===== config.mk =====
export PLATFORM = ihp-sg13g2
export DESIGN_NAME = port_parse
export DESIGN_NICKNAME = d
export VERILOG_FILES = /design/src/rtl/port_parse.sv
export SDC_FILE = /design/constraint.sdc
export NUM_CORES = 1
export LEC_CHECK = 0
export BUFFER_PORTS_ARGS = -buffer_cell sg13g2_buf_2
export CORE_MARGIN = 20
export CORE_UTILIZATION = 55
export CTS_CLUSTER_DIAMETER = 200
export DETAILED_ROUTE_END_ITERATION = 7
export PLACE_DENSITY = 0.77
export REMOVE_ABC_BUFFERS = 1
export SLEW_MARGIN = 40
export SYNTH_ARGS = -nofsm -noshare
export SYNTH_HDL_FRONTEND = slang
export SYNTH_SLANG_ARGS = --single-unit

===== constraint.sdc =====
create_clock -name clk -period 1.71 [get_ports clk]
set_clock_uncertainty 0.15 [all_clocks]
set_input_delay 0.513 -clock clk [delete_from_list [all_inputs] [get_ports clk]]
set_output_delay 0.513 -clock clk [all_outputs]
set_load 0.01 [all_outputs]

===== src/rtl/port_parse.sv =====
// port_parse: parses a byte stream and emits the 12-byte MAC header as a single result.
// Bytes 0-5 form DA and bytes 6-11 form SA; each result is {port_num, SA, DA}.
//
// Ports:
//   clk, reset          clock and asynchronous active-low reset
//   rxg_srdy/rxg_drdy   byte-stream handshake
//   rxg_code/rxg_data   byte code (01 SOP, 00 MOP, 10 good EOP, 11 bad EOP) and byte
//   ppi_srdy/ppi_drdy   parse-result handshake
//   ppi_data            {port_num, SA[47:0], DA[47:0]}
//   pkt_cnt/runt_cnt    saturating counts of emitted headers and runt packets
//
// Macro PORT_PARSE_STATS_EN enables the two statistics counters.
// Without it, both counters are tied to zero.
module port_parse #(
    parameter int port_num = 0,
    parameter int port_sz  = 2
) (
    input  logic                  clk,
    input  logic                  reset,
    input  logic                  rxg_srdy,
    output logic                  rxg_drdy,
    input  logic [1:0]            rxg_code,
    input  logic [7:0]            rxg_data,
    output logic                  ppi_srdy,
    input  logic                  ppi_drdy,
    output logic [96+port_sz-1:0] ppi_data,
    output logic [15:0]           pkt_cnt,
    output logic [15:0]           runt_cnt
);

    typedef enum logic [1:0] {
        IDLE = 2'd0,
        HDR  = 2'd1,
        BODY = 2'd2
    } state_t;

    state_t      state;
    logic [3:0]  cnt;
    logic [87:0] hdr;
    logic        xfer;
    logic        sop;
    logic        eop;
    logic        load;
    logic [95:0] full;

    assign sop  = (rxg_code == 2'b01);
    assign eop  = rxg_code[1];
    assign xfer = rxg_srdy & rxg_drdy;

    // Stall only the final header byte, and only while the result slot
    // stays occupied this cycle; a same-cycle drain keeps full throughput.
    assign rxg_drdy = !((state == HDR) && (cnt == 4'd11) &&
                        ppi_srdy && !ppi_drdy);

    // Byte 0 ends up in the top byte, so DA sits in the upper half.
    assign full = {hdr, rxg_data};
    assign load = xfer && (state == HDR) && !sop && (cnt == 4'd11);

    always_ff @(posedge clk or negedge reset) begin
        if (!reset) begin
            state    <= IDLE;
            cnt      <= 4'd0;
            hdr      <= '0;
            ppi_srdy <= 1'b0;
            ppi_data <= '0;
        end else begin
            if (ppi_srdy && ppi_drdy)
                ppi_srdy <= 1'b0;
            if (load) begin
                ppi_srdy <= 1'b1;
                ppi_data <= {port_sz'(port_num), full[47:0], full[95:48]};
            end
            if (xfer) begin
                unique case (state)
                    IDLE: begin
                        if (sop) begin
                            hdr   <= {hdr[79:0], rxg_data};
                            cnt   <= 4'd1;
                            state <= HDR;
                        end
                    end
                    HDR: begin
                        if (sop) begin
                            hdr <= {hdr[79:0], rxg_data};
                            cnt <= 4'd1;
                        end else if (cnt == 4'd11) begin
                            cnt   <= 4'd0;
                            state <= eop ? IDLE : BODY;
                        end else if (eop) begin
                            cnt   <= 4'd0;
                            state <= IDLE;
                        end else begin
                            hdr <= {hdr[79:0], rxg_data};
                            cnt <= cnt + 4'd1;
                        end
                    end
                    BODY: begin
                        if (sop) begin
                            hdr   <= {hdr[79:0], rxg_data};
                            cnt   <= 4'd1;
                            state <= HDR;
                        end else if (eop) begin
                            state <= IDLE;
                        end
                    end
                    default: begin
                        cnt   <= 4'd0;
                        state <= IDLE;
                    end
                endcase
            end
        end
    end

`ifdef PORT_PARSE_STATS_EN
    logic runt;

    // A runt is any header abandoned early: an EOP before byte 11,
    // or a new SOP arriving while the header is still being collected.
    assign runt = xfer && (state == HDR) &&
                  (sop || (eop && (cnt != 4'd11)));

    always_ff @(posedge clk or negedge reset) begin
        if (!reset) begin
            pkt_cnt  <= 16'd0;
            runt_cnt <= 16'd0;
        end else begin
            if (load && (pkt_cnt != 16'hFFFF))
                pkt_cnt <= pkt_cnt + 16'd1;
            if (runt && (runt_cnt != 16'hFFFF))
                runt_cnt <= runt_cnt + 16'd1;
        end
    end
`else
    assign pkt_cnt  = 16'd0;
    assign runt_cnt = 16'd0;
`endif

endmodule


Yosys cells after proc, flatten, opt, wreduce, memory -nomap -nowiden
Index checks and enable logic that the tools add are counted.

cells by class
  add/sub/neg operators = 1
  reduce and logical (&&, ||, !) cells = 17
  mux-type cells = 19
  equality and inequality tests = 9
  bitwise logic cells = 1

operator list
  kind                                                   count
  2-to-1 mux 88 bit                                      4
  case mux 88 bit (2 select lines)                       1
  2-to-1 mux 4 bit                                       4
  2-to-1 mux 2 bit                                       6
  case mux 4 bit (2 select lines)                        1
  logical AND 1 bit                                      7
  inequality test 3 bit, second input constant           2
  case mux 2 bit (3 select lines)                        1
  AND reduction 5 bit                                    1
  adder 4 x 1 -> 4 bit, second input constant            1
  equality test 2 x 1 -> 1 bit, second input constant    2
  equality test 4 bit, second input constant             1
  inequality test 2 bit, second input constant           2
  nonzero test 2 bit                                     2
  zero test 1 bit                                        3
  AND reduction 3 bit                                    1
  equality test 2 bit, second input constant             1
  zero test 2 bit                                        1
  2-to-1 mux 1 bit                                       2
  inequality test 2 x 1 -> 1 bit, second input constant  1
  AND reduction 2 bit                                    1
  OR reduction 2 bit                                     1
  bitwise AND 1 bit                                      1

storage, ports and cells
  register bits after elaboration = 191
  input bits = 14
  logic and storage cells = 52
  output and inout bits = 132

Logic depth before layout (Yosys ltp)
Gate-level depths: netlist of the first run.

  depth in word-level cells = 10
  gate-level depth with buffers = 8
  depth with buffers taken out = 4

Worst setup path after synthesis of the first run
No wires, ideal clock.

  path kind = input to output
  start point = input ppi_drdy
  end point = output rxg_drdy
  required time = 1.047 ns
  stages = 3
  buffers on the path = 0
  arrival time = 1.006 ns
  path slack = 0.041 ns
  cells stage by stage = nand2b_1 -> nor4_1 -> inv_1

on the way
  longest elaborated chain between the ends = 3

ends and longest elaborated chain
  element             line  RTL
  start: declaration  25    input logic ppi_drdy,
  zero test 1 bit     53    ppi_srdy && !ppi_drdy);
  logical AND 1 bit   53
  zero test 1 bit     52    assign rxg_drdy = !((state == HDR) && (cnt == 4'd11) &&
  end: declaration    21    output logic rxg_drdy,

Every way passes these cells.

Final worst setup path of the first run
  start point = register cnt[2]
  end point = output rxg_drdy

on the way
  longest elaborated chain between the ends = 5

ends and longest elaborated chain
  element                          line  RTL
  start: declaration               38    logic [3:0] cnt;
  start signal: assignment         94    cnt <= cnt + 4'd1;
  equality test 4 bit              52
  logical AND 1 bit (2 in series)  52
  logical AND 1 bit                53
  zero test 1 bit                  52

Every way passes these cells.

==> metrics.md, run 1 <==
| Metric | Value |
|---|---|
| Status | complete, but fails checks |
| Failing checks | fanout limit, setup timing |
| Logic pwr share | 0.088 |
| Row count | 41 |
| CTS Sinks | 191 |
| Wirelength per Cell | 32.1 um |
| DRC | 0 |
| Final std cells w/o fill | 719 |
| Clock power frac | 0.309 |
| Clock root buffer | buf_8 |
| Worst skew pair latency | 0.37 ns |
| Critical path endpoint category | output port |
| Global-route wire length before repair | 35.5 mm |
| Bufs on Longest Clock Path | 3 |
| Worst Hold Class | reg2reg |
| Largest net degree at the start of global routing | 17 |
| Initial antenna violation count | 0 |
| CTS tree | done |
| Die Ht | 201 um |
| Most frequent CP cell | buf_2 |
| Yosys cell types | 29 |
| Hpwl dp | 16.8 mm |
| Maximum vdd drop | 7640 uV |
| Flop pwr share | 0.603 |
| Area leader, netlist | dfrbpq_1 |
| Worst Tran Pin Value | 0.232 ns |
| Crit path required time | 1.05 ns |
| H-tree Lvls | 5 |
| Startpoint types | flop |
| Antenna viol nets, final | 0 |
| Commonest non-fill, non-tap cells in the layout | dfrbpq_1 (187), mux2_1 (157), buf_2 (126) |
| Clock slew at reported path FFs | 0.03 ns |
| Metal3 wire length | 9.98 mm |
| Arrival time at the worst endpoint | 1.08 ns |
| Routability cong. | 0.597 |
| Max-fanout violation count | 1 |
| Min cycle time layout | 1.74 ns |
| Synthesis-stage register bit count | 191 |
| Setup slack at placement | -0.297 ns |
| Peak Freq | 573 MHz |
| Power density over cell area | 765 nW/um2 |
| Vias/cell | 6.00 |
| CTS buffer count | 49 |
| Max Slew Vio Count | 0 |
| Tap cells | 0 |
| Number of global-route vias before repair | 4924 |
| Crit path max fanout | 3 |
| Synth Area per Inst | 29.4 um2 |
| Starting density of the core | 0.571 |
| GRT Overall Usage | 0.0773 |
| Fin Hold WS | 0.163 ns |
| Max-slew headroom | 0.908 |
| Die X | 201 um |
| Final Net Count | 734 |
| Setup violations, final | 1 |
| Router iterations before antenna repair | 4 |
| Net Sw Power | 2200 uW |
| Metal2 Routed Length | 13.0 mm |
| Critical path buffers and inverters | 3 |
| Area growth syn-to-layout | 21.8% |
| Vias post-DR | 4314 |
| Area contributors post-synth | dfrbpq_1 (66%), mux2_1 (20%), mux2_2 (3.9%), buf_8 (2.5%), buf_16 (2.2%) |
| Top-level port count | 146 |
| Slowest stage delay, CP | 0.19 ns |
| Final instance area | 17300 um2 |
| Worst-path cell chain | nand3b_1 -> buf_2 -> nor4_2 -> inv_1 -> buf_2 |
| Pint | 11000 uW |
| Gate Count Post-Synth | 482 |
| Core outline area | 24800 um2 |
| Placed cell area | 15600 um2 |
| RSZ-0062 raised after global routing | yes |
| Worst setup margin | -0.0339 ns |
| Slowest stage cell, crit path | dfrbpq_2 |
| Number of diodes | 0 |
| Commonest non-fill, non-tap cell in the layout | dfrbpq_1 |
| WS Path Type | reg2out |
| Count of buffers from port buffering | 111 |
| Inst Count DP | 651 |
| Yosys warns | 1 |
| Die area | 40200 um2 |
| Grt ovf | 0 |
| Total power | 13200 uW |
| Part of the cycle the worst path needs | 1.02 |
| Metal4 WL | 133 um |
| Mapped cell area | 14200 um2 |
| Top cell type's share of synthesized area | 0.660 |
| P_leak | 0.635 uW |
| Share of layout cells above drive strength 1 | 0.342 |
| Sw frac | 0.166 |
| Drt total wl | 23.1 mm |
| Number of max-cap violations | 0 |
| Iteration-0 DRC count of the detailed router | 179 |
| Hold Vio Cnt, Final | 0 |
| CP delay by family, top | simple AND/OR/NAND/NOR gates |
| Sequential fraction of the synthesis area | 0.660 |
-- state kept, by name, summed over array words and instances (netlist names) --
signal	count
cnt	4
hdr	88
state	2
ppi_data	96
ppi_srdy	1
-- final timing paths --
kind / startpoint / end / slack [ns] / cells after the start
setup / recovery: cnt[2] / rxg_drdy / -0.03 / 5
hold / removal: ppi_data[27] / ppi_data[27] / 0.16 / 1
setup reg to reg: cnt[2] / ppi_data[40] / 0.08 / 9
hold reg to reg: ppi_data[27] / ppi_data[27] / 0.16 / 1
max in group asynchronous: reset / ppi_data[34] / 0.63 / 3
min in group asynchronous: reset / hdr[68] / 0.28 / 1
-- power groups by stage --
| stage | logic (uW) | clock network (uW) | registers, uW |
|---|---|---|---|
| 4_1_cts | 1150 | 4130 | 7990 |
| 3_3_place_gp | 1080 | 0 | 7980 |
| 5_1_grt | 1280 | 4320 | 8080 |
| 3_5_place_dp | 1130 | 0 | 8030 |
| 2_1_floorplan | 1150 | 0 | 7810 |
| 6_report | 1170 | 4080 | 7970 |
-- through the flow --
step | utilization | setup TNS, ns
after CTS | 0.692 | 0
final | 0.696 | -0.0339
after detailed placement | 0.626 | -10.33
after floorplan | - | -618.04
after global routing | 0.696 | -0.797
after global placement | 0.626 | -5.12
-- worst reg2reg max path, stage by stage, from the launching register on --
cell      delay [ns]
dfrbpq_2        0.19
nand3b_1        0.12
buf_1           0.08
buf_1           0.06
or3_1           0.15
nor4_2          0.15
buf_1           0.13
buf_4           0.14
buf_4           0.15
mux2_1          0.18
-- Yosys cell counts --
library cell and count:
a21o_1 1, a21oi_1 2, a221oi_1 2, and2_1 1, buf_1 35, buf_16 7
buf_4 2, buf_8 15, dfrbpq_1 191, inv_1 5, mux2_1 157, mux2_2 28
nand2_1 3, nand2b_1 4, nand3_1 1, nand3b_1 1, nor2_1 2, nor2b_1 1
nor2b_2 1, nor3_1 3, nor3_2 1, nor4_1 2, nor4_2 1, o21ai_1 6
or2_1 4, or3_1 2, or3_2 1, or4_1 2, tielo 1
-- metal layers --
| metal | share of wire | GRT usage |
|---|---|---|
| Metal2 | 0.56 | 0.197 |
| Metal5 | 0 | 0 |
| Metal3 | 0.43 | 0.121 |
| Metal4 | 0.0058 | 0 |
-- area by class of cell --
cell class                      instances  area, um2
Clock inverter                          1       5.44
Inverter                                5       27.2
Tie cell                               34        247
Clock buffer                           49       1500
Timing Repair Buffer                  213       2290
Fill cell                            1005       7560
Sequential cell                       191       9360
Multi-Input combinational cell        226       3850
-- kinds of logic (layout without fill, tap and decap cells) --
logic type             Yosys count  after routing  share of synthesized area
muxes                          185            185                      0.240
DFF                            191            191                      0.660
AOI/OAI and AO/OA               11             11                    0.00806
buffers and inverters           64            268                     0.0692
other                            1             34                   0.000512
and+or+nand+nor                 30             30                     0.0224
-- timing repair --
action / in CTS / in global routing
endpoints found under the setup margin: 17 / 34
pin swaps: 2 / 3
gates resized for setup: 8 / 7
gates cloned: 0 / 0
hold endpoints to repair: 0 / 0
setup buffers: 13 / 8
hold buffers: 0 / 0
No activity file was read; power rests on OpenSTA's default activity.
==> inputs of run 2 (changes only) <==
--- a/config.mk
+++ b/config.mk
@@ -9,8 +9,9 @@
 export CORE_MARGIN = 20
 export CORE_UTILIZATION = 55
 export CTS_CLUSTER_DIAMETER = 200
+export CTS_CLUSTER_SIZE = 8
 export DETAILED_ROUTE_END_ITERATION = 7
-export PLACE_DENSITY = 0.77
+export PLACE_DENSITY = 0.88
 export REMOVE_ABC_BUFFERS = 1
 export SLEW_MARGIN = 40
 export SYNTH_ARGS = -nofsm -noshare
==> metrics.md, run 2 (synthesized netlist as in run 1, its figures left out) <==
| Metric | Value |
|---|---|
| Min cycle time layout | 1.66 ns |
| Worst setup startpoint | cnt[0] |
| Antenna viol nets, final | 0 |
| Setup slack at placement | -0.106 ns |
| Metal4 WL | 363 um |
| Global-route wire length before repair | 36.6 mm |
| Final Net Count | 731 |
| Iteration-0 DRC count of the detailed router | 232 |
| Worst R2R Path Depth | 8 |
| CTS tree | done |
| Max Slew Vio Count | 0 |
| Max FFs per register | 96 |
| Clock slew at reported path FFs | 0.03 ns |
| Commonest non-fill, non-tap cells in the layout | dfrbpq_1 (186), mux2_1 (157), buf_2 (134) |
| Crit path max fanout | 3 |
| Status | complete, but fails checks |
| Die area | 40200 um2 |
| Share of layout cells above drive strength 1 | 0.351 |
| Worst skew pair latency | 0.37 ns |
| Top-level port count | 146 |
| Power density over cell area | 770 nW/um2 |
| Vias post-DR | 4386 |
| Die Ht | 201 um |
| H-tree Lvls | 5 |
| Metal2 Routed Length | 13.9 mm |
| Worst-path cell chain | nand3b_1 -> nor4_2 -> inv_1 -> buf_2 |
| Count of buffers from port buffering | 111 |
| Bufs on Longest Clock Path | 3 |
| Biggest regs | ppi_data (96), hdr (88), cnt (4) |
| Hold Vio Cnt, Final | 0 |
| Hpwl dp | 17.6 mm |
| Maximum vdd drop | 4470 uV |
| CP delay by family, top | simple AND/OR/NAND/NOR gates |
| Crit path required time | 1.05 ns |
| Critical path buffers and inverters | 2 |
| Post-layout util | 0.692 |
| Part of the cycle the worst path needs | 0.973 |
| Grt ovf | 0 |
| Commonest non-fill, non-tap cell in the layout | dfrbpq_1 |
| Row count | 41 |
| Worst Tran Pin Value | 0.228 ns |
| Failing checks | fanout limit |
| CTS buffer count | 49 |
| Worst setup endpoint | rxg_drdy |
| Reg-to-Reg Start | cnt[0] |
| Biggest register | ppi_data |
| Area growth syn-to-layout | 21.2% |
| RSZ-0062 raised after global routing | yes |
| CTS Hold Bufs | 0 |
| Router iterations before antenna repair | 4 |
| Number of max-cap violations | 0 |
| Peak Freq | 601 MHz |
| Slowest stage cell, crit path | dfrbpq_2 |
| Critical path endpoint category | output port |
| Wirelength per Cell | 33.4 um |
| Clock root buffer | buf_8 |
| Core outline area | 24800 um2 |
| Drt total wl | 24.0 mm |
| CTS Sinks | 191 |
| Max-fanout violation count | 1 |
| WP depth | 4 |
| Number of diodes | 0 |
| Fin Hold WS | 0.164 ns |
| Metal3 wire length | 9.67 mm |
| Largest net degree at the start of global routing | 17 |
| Inst Count DP | 658 |
| Slowest stage delay, CP | 0.19 ns |
| Tap cells | 0 |
| Setup TNS | 0 ns |
| Die X | 201 um |
| Initial antenna violation count | 0 |
| Arrival time at the worst endpoint | 1.00 ns |
| WS Path Type | reg2out |
| P_leak | 0.648 uW |
| Routability cong. | 0.584 |
| GRT Overall Usage | 0.0803 |
| Fillcell total | 963 |
| Reg2reg end | ppi_data[20] |
| Final std cells w/o fill | 716 |
| Min-delay src | ppi_data[52] |
| Max-slew headroom | 0.909 |
| Setup violations, final | 0 |
| Vias/cell | 6.13 |
| DRC | 0 |
| Worst setup margin | 0.0455 ns |
| Flop-to-flop setup slack | 0.10 ns |
| Startpoint types | flop |
| Number of global-route vias before repair | 4932 |
| Worst Hold Class | reg2reg |
| Starting density of the core | 0.571 |
-- run 2: layout make-up --
cell class,instances,area (um2),share of cell area
Clock buffer,49,1500,0.0875
Inverter,5,29.0,0.00169
Clock inverter,1,5.44,0.000317
Tie cell,34,247,0.0144
Timing Repair Buffer,210,2190,0.127
Sequential cell,191,9370,0.545
Multi-Input combinational cell,226,3850,0.224
-- run 2: what timing repair did --
action | 4_1_cts | 5_1_grt
setup buffers | 2 | 6
gates resized for setup | 2 | 8
setup endpoints to repair | 1 | 48
pin swaps | 2 | 2
-- run 2: how the worst min path moves through the flow --
stage,slack [ns],cells after the start,endpoint
5_1_grt,0.17,1,hdr[40]
2_1_floorplan,0.13,2,state[1]
6_report,0.16,1,ppi_data[52]
3_5_place_dp,0.16,1,ppi_data[64]
3_3_place_gp,0.14,2,state[1]
4_1_cts,0.17,1,ppi_data[18]
-- run 2: per-layer routing --
layer,track usage,vias up,share of wire
Metal5,0,-,0
Metal2,0.216,2064,0.58
Metal4,0,0,0.015
Metal1,-,2265,-
Metal3,0.116,57,0.40
-- run 2: through the flow --
stage | power [uW] | instance area [um2]
2_1_floorplan | 8960 | 13500
3_3_place_gp | 9030 | 15600
3_5_place_dp | 9150 | 15600
4_1_cts | 13300 | 17100
5_1_grt | 13700 | 17200
6_report | 13200 | 17200
-- run 2: power by group --
| part | switching, uW | internal (uW) |
|---|---|---|
| Combinational | 385 | 787 |
| Sequential | 516 | 7450 |
| Clock | 1320 | 2780 |
==> inputs of run 3 (changes only) <==
--- a/config.mk
+++ b/config.mk
@@ -5,13 +5,14 @@
 export SDC_FILE = /design/constraint.sdc
 export NUM_CORES = 1
 export LEC_CHECK = 0
+export ABC_AREA = 1
 export BUFFER_PORTS_ARGS = -buffer_cell sg13g2_buf_2
 export CORE_MARGIN = 20
-export CORE_UTILIZATION = 55
+export CORE_UTILIZATION = 56
 export CTS_CLUSTER_DIAMETER = 200
 export CTS_CLUSTER_SIZE = 8
 export DETAILED_ROUTE_END_ITERATION = 7
-export PLACE_DENSITY = 0.88
+export PLACE_DENSITY = 0.89
 export REMOVE_ABC_BUFFERS = 1
 export SLEW_MARGIN = 40
 export SYNTH_ARGS = -nofsm -noshare
==> metrics.md, run 3 <==
| Metric | Value |
|---|---|
| Power density over cell area | 725 nW/um2 |
| Maximum vdd drop | 10100 uV |
| Storage element area | 9360 um2 |
| Starting density of the core | 0.582 |
| Antenna viol nets, final | 0 |
| Crit path max fanout | 3 |
| Number of global-route vias before repair | 6457 |
| Router iterations before antenna repair | 4 |
| Tap cells | 0 |
| CTS Sinks | 191 |
| Reg2reg end | hdr[87] |
| Worst Hold Class | reg2reg |
| Inst Count DP | 1076 |
| Routability cong. | 0.534 |
| Area leader, netlist | dfrbpq_1 |
| Vias post-DR | 6262 |
| Fillcell total | 1142 |
| Startpoint types | flop |
| Die Ht | 205 um |
| Mapped cell area | 15200 um2 |
| Hold depth | 2 |
| GRT Overall Usage | 0.0869 |
| Most frequent CP cell | buf_2 |
| Most used DFF post-synth | dfrbpq_1 |
| Synth Area per Inst | 17.2 um2 |
| Max-slew headroom | 0.909 |
| Biggest register | ppi_data |
| CTS tree | done |
| Hpwl dp | 20.3 mm |
| Wirelength per Cell | 24.1 um |
| Synthesis-stage register bit count | 191 |
| Drt total wl | 27.3 mm |
| Flop-to-flop setup slack | 0.18 ns |
| Crit path required time | 1.05 ns |
| Metal3 wire length | 11.1 mm |
| Min-delay src | ppi_data[43] |
| Core outline area | 26100 um2 |
| Synth top cells by count | dfrbpq_1 (191), nand2_1 (111), inv_1 (102), o21ai_1 (102), nor3_1 (91) |
| Area contributors post-synth | dfrbpq_1 (61%), o21ai_1 (6.1%), nor3_1 (5.4%), nand2_1 (5.3%), nor2_1 (4.3%) |
| Row count | 42 |
| Bufs on Longest Clock Path | 3 |
| Yosys warns | 1 |
| Metal4 WL | 414 um |
| Sequential fraction of the synthesis area | 0.615 |
| Part of the cycle the worst path needs | 0.986 |
| CTS buffer count | 49 |
| Reg-to-Reg Start | state[1] |
| Setup slack at placement | -0.0513 ns |
| Final instance area | 18500 um2 |
| Status | complete, but fails checks |
| Peak Freq | 593 MHz |
| Worst R2R Path Depth | 10 |
| Commonest non-fill, non-tap cells in the layout | dfrbpq_1 (187), buf_2 (137), nand2_1 (110) |
| Clock root buffer | buf_8 |
| Setup violations, final | 0 |
| Arrival time at the worst endpoint | 1.02 ns |
| Die X | 205 um |
| Top cell type's share of synthesized area | 0.615 |
| Commonest non-fill, non-tap cell in the layout | dfrbpq_1 |
| Post-layout util | 0.708 |
| Min cycle time layout | 1.69 ns |
| Critical path endpoint category | output port |
| Slowest stage delay, CP | 0.19 ns |
| RSZ-0062 raised after global routing | yes |
| Worst-path cell chain | nand2_2 -> nor2_2 -> nand3_1 -> buf_2 -> buf_2 |
| Hold Vio Cnt, Final | 0 |
| Biggest regs | ppi_data (96), hdr (88), cnt (4) |
| Grt ovf | 0 |
| P_leak | 0.622 uW |
| Slowest stage cell, crit path | dfrbpq_2 |
| Vias/cell | 5.51 |
| Initial antenna violation count | 0 |
| Largest net degree at the start of global routing | 17 |
| Final std cells w/o fill | 1136 |
| Worst Tran Pin Value | 0.228 ns |
| Number of max-cap violations | 0 |
| WS Path Type | reg2out |
| Clock slew at reported path FFs | 0.03 ns |
| Total power | 13400 uW |
| Number of diodes | 0 |
| Gate Count Post-Synth | 886 |
| Iteration-0 DRC count of the detailed router | 266 |
| Max-fanout violation count | 1 |
| DRC | 0 |
| Share of layout cells above drive strength 1 | 0.227 |
| Metal2 Routed Length | 15.8 mm |
| Failing checks | fanout limit |
| Top-level port count | 146 |
| Area of the multi-input gates | 4300 um2 |
| Max FFs per register | 96 |
| Worst setup margin | 0.0241 ns |
| Count of buffers from port buffering | 111 |
| Most frequent cell after synthesis | dfrbpq_1 |
| Die area | 42000 um2 |
| Global-route wire length before repair | 42.9 mm |
| Worst skew pair latency | 0.37 ns |
| Final Net Count | 1151 |
| H-tree Lvls | 5 |
| Placed cell area | 16900 um2 |
| Yosys cell types | 24 |
| Max Slew Vio Count | 0 |
| Area growth syn-to-layout | 21.7% |
| Hold Path Sink | ppi_data[43] |
run 3: cell count changes after synthesis, moves of 11 or more:
| cell | before | now |
|---|---|---|
| mux2_1 | 157 | 0 |
| nand2_1 | 3 | 111 |
| inv_1 | 5 | 102 |
| o21ai_1 | 6 | 102 |
| nor2_1 | 2 | 90 |
| nor3_1 | 3 | 91 |
| nor2b_1 | 1 | 70 |
| mux2_2 | 28 | 0 |
| buf_2 | 0 | 21 |
| nor2b_2 | 1 | 20 |
| buf_4 | 2 | 19 |
| buf_8 | 15 | 4 |
run 3: report_power, final:
group | total [uW] | internal [uW] | switching, uW
clock | 4100 | 2780 | 1330
sequential | 7330 | 7080 | 250
combinational | 1990 | 935 | 1050
run 3: worst max path at each step:
stage | startpoint | endpoint | slack (ns)
after floorplan | rxg_code[1] | ppi_data[0] | -3.44
after global placement | rxg_code[1] | hdr[16] | 0.01
after detailed placement | rxg_code[1] | hdr[16] | -0.05
after CTS | cnt[1] | rxg_drdy | 0.004
after global routing | cnt[1] | rxg_drdy | -0.05
final | cnt[1] | rxg_drdy | 0.02
run 3: critical path: cells and delay by family (launching register included):
kind / cells / cell delay (ns)
buf+inv: 2 / 0.19
flops: 1 / 0.19
simple gates: 3 / 0.27
run 3: cells by family (layout without fill, tap and decap cells):
family,Yosys count,in the layout,synth area share
and+or+nand+nor,394,394,0.216
DFF,191,191,0.615
buffers and inverters,191,408,0.102
AOI/OAI and AO/OA,106,106,0.0633
xor gates and xnor gates,3,3,0.00286
other,1,34,0.000477
run 3: routing by layer:
layer   GRT usage  vias up  part of all wire
Metal1          -     3371                 -
Metal2      0.232     2817              0.58
Metal3      0.127       74              0.41
Metal4   0.000737        0             0.015
Metal5          0        -                 0
run 3: metrics by stage:
stage / setup TNS (ns) / hold slack [ns]
after global routing: -0.0482 / 0.148
final: 0 / 0.134
after floorplan: -605.50 / 0.127
after detailed placement: -0.828 / 0.130
after CTS: 0 / 0.139
after global placement: 0 / 0.127
run 3: final cells by class:
class / count / area share
Clock buffer: 49 / 0.0812
Multi-Input combinational cell: 503 / 0.232
Inverter: 104 / 0.0310
Timing Repair Buffer: 254 / 0.136
Sequential cell: 191 / 0.506
Tie cell: 34 / 0.0133
Clock inverter: 1 / 0.000294
run 3: timing repair:
action / in CTS / in global routing
hold buffers: 0 / 0
setup endpoints to repair: 1 / 1
setup buffers: 2 / 8
endpoints found under the hold margin: 0 / 0
resized for setup: 3 / 5
pin swaps: 2 / 4
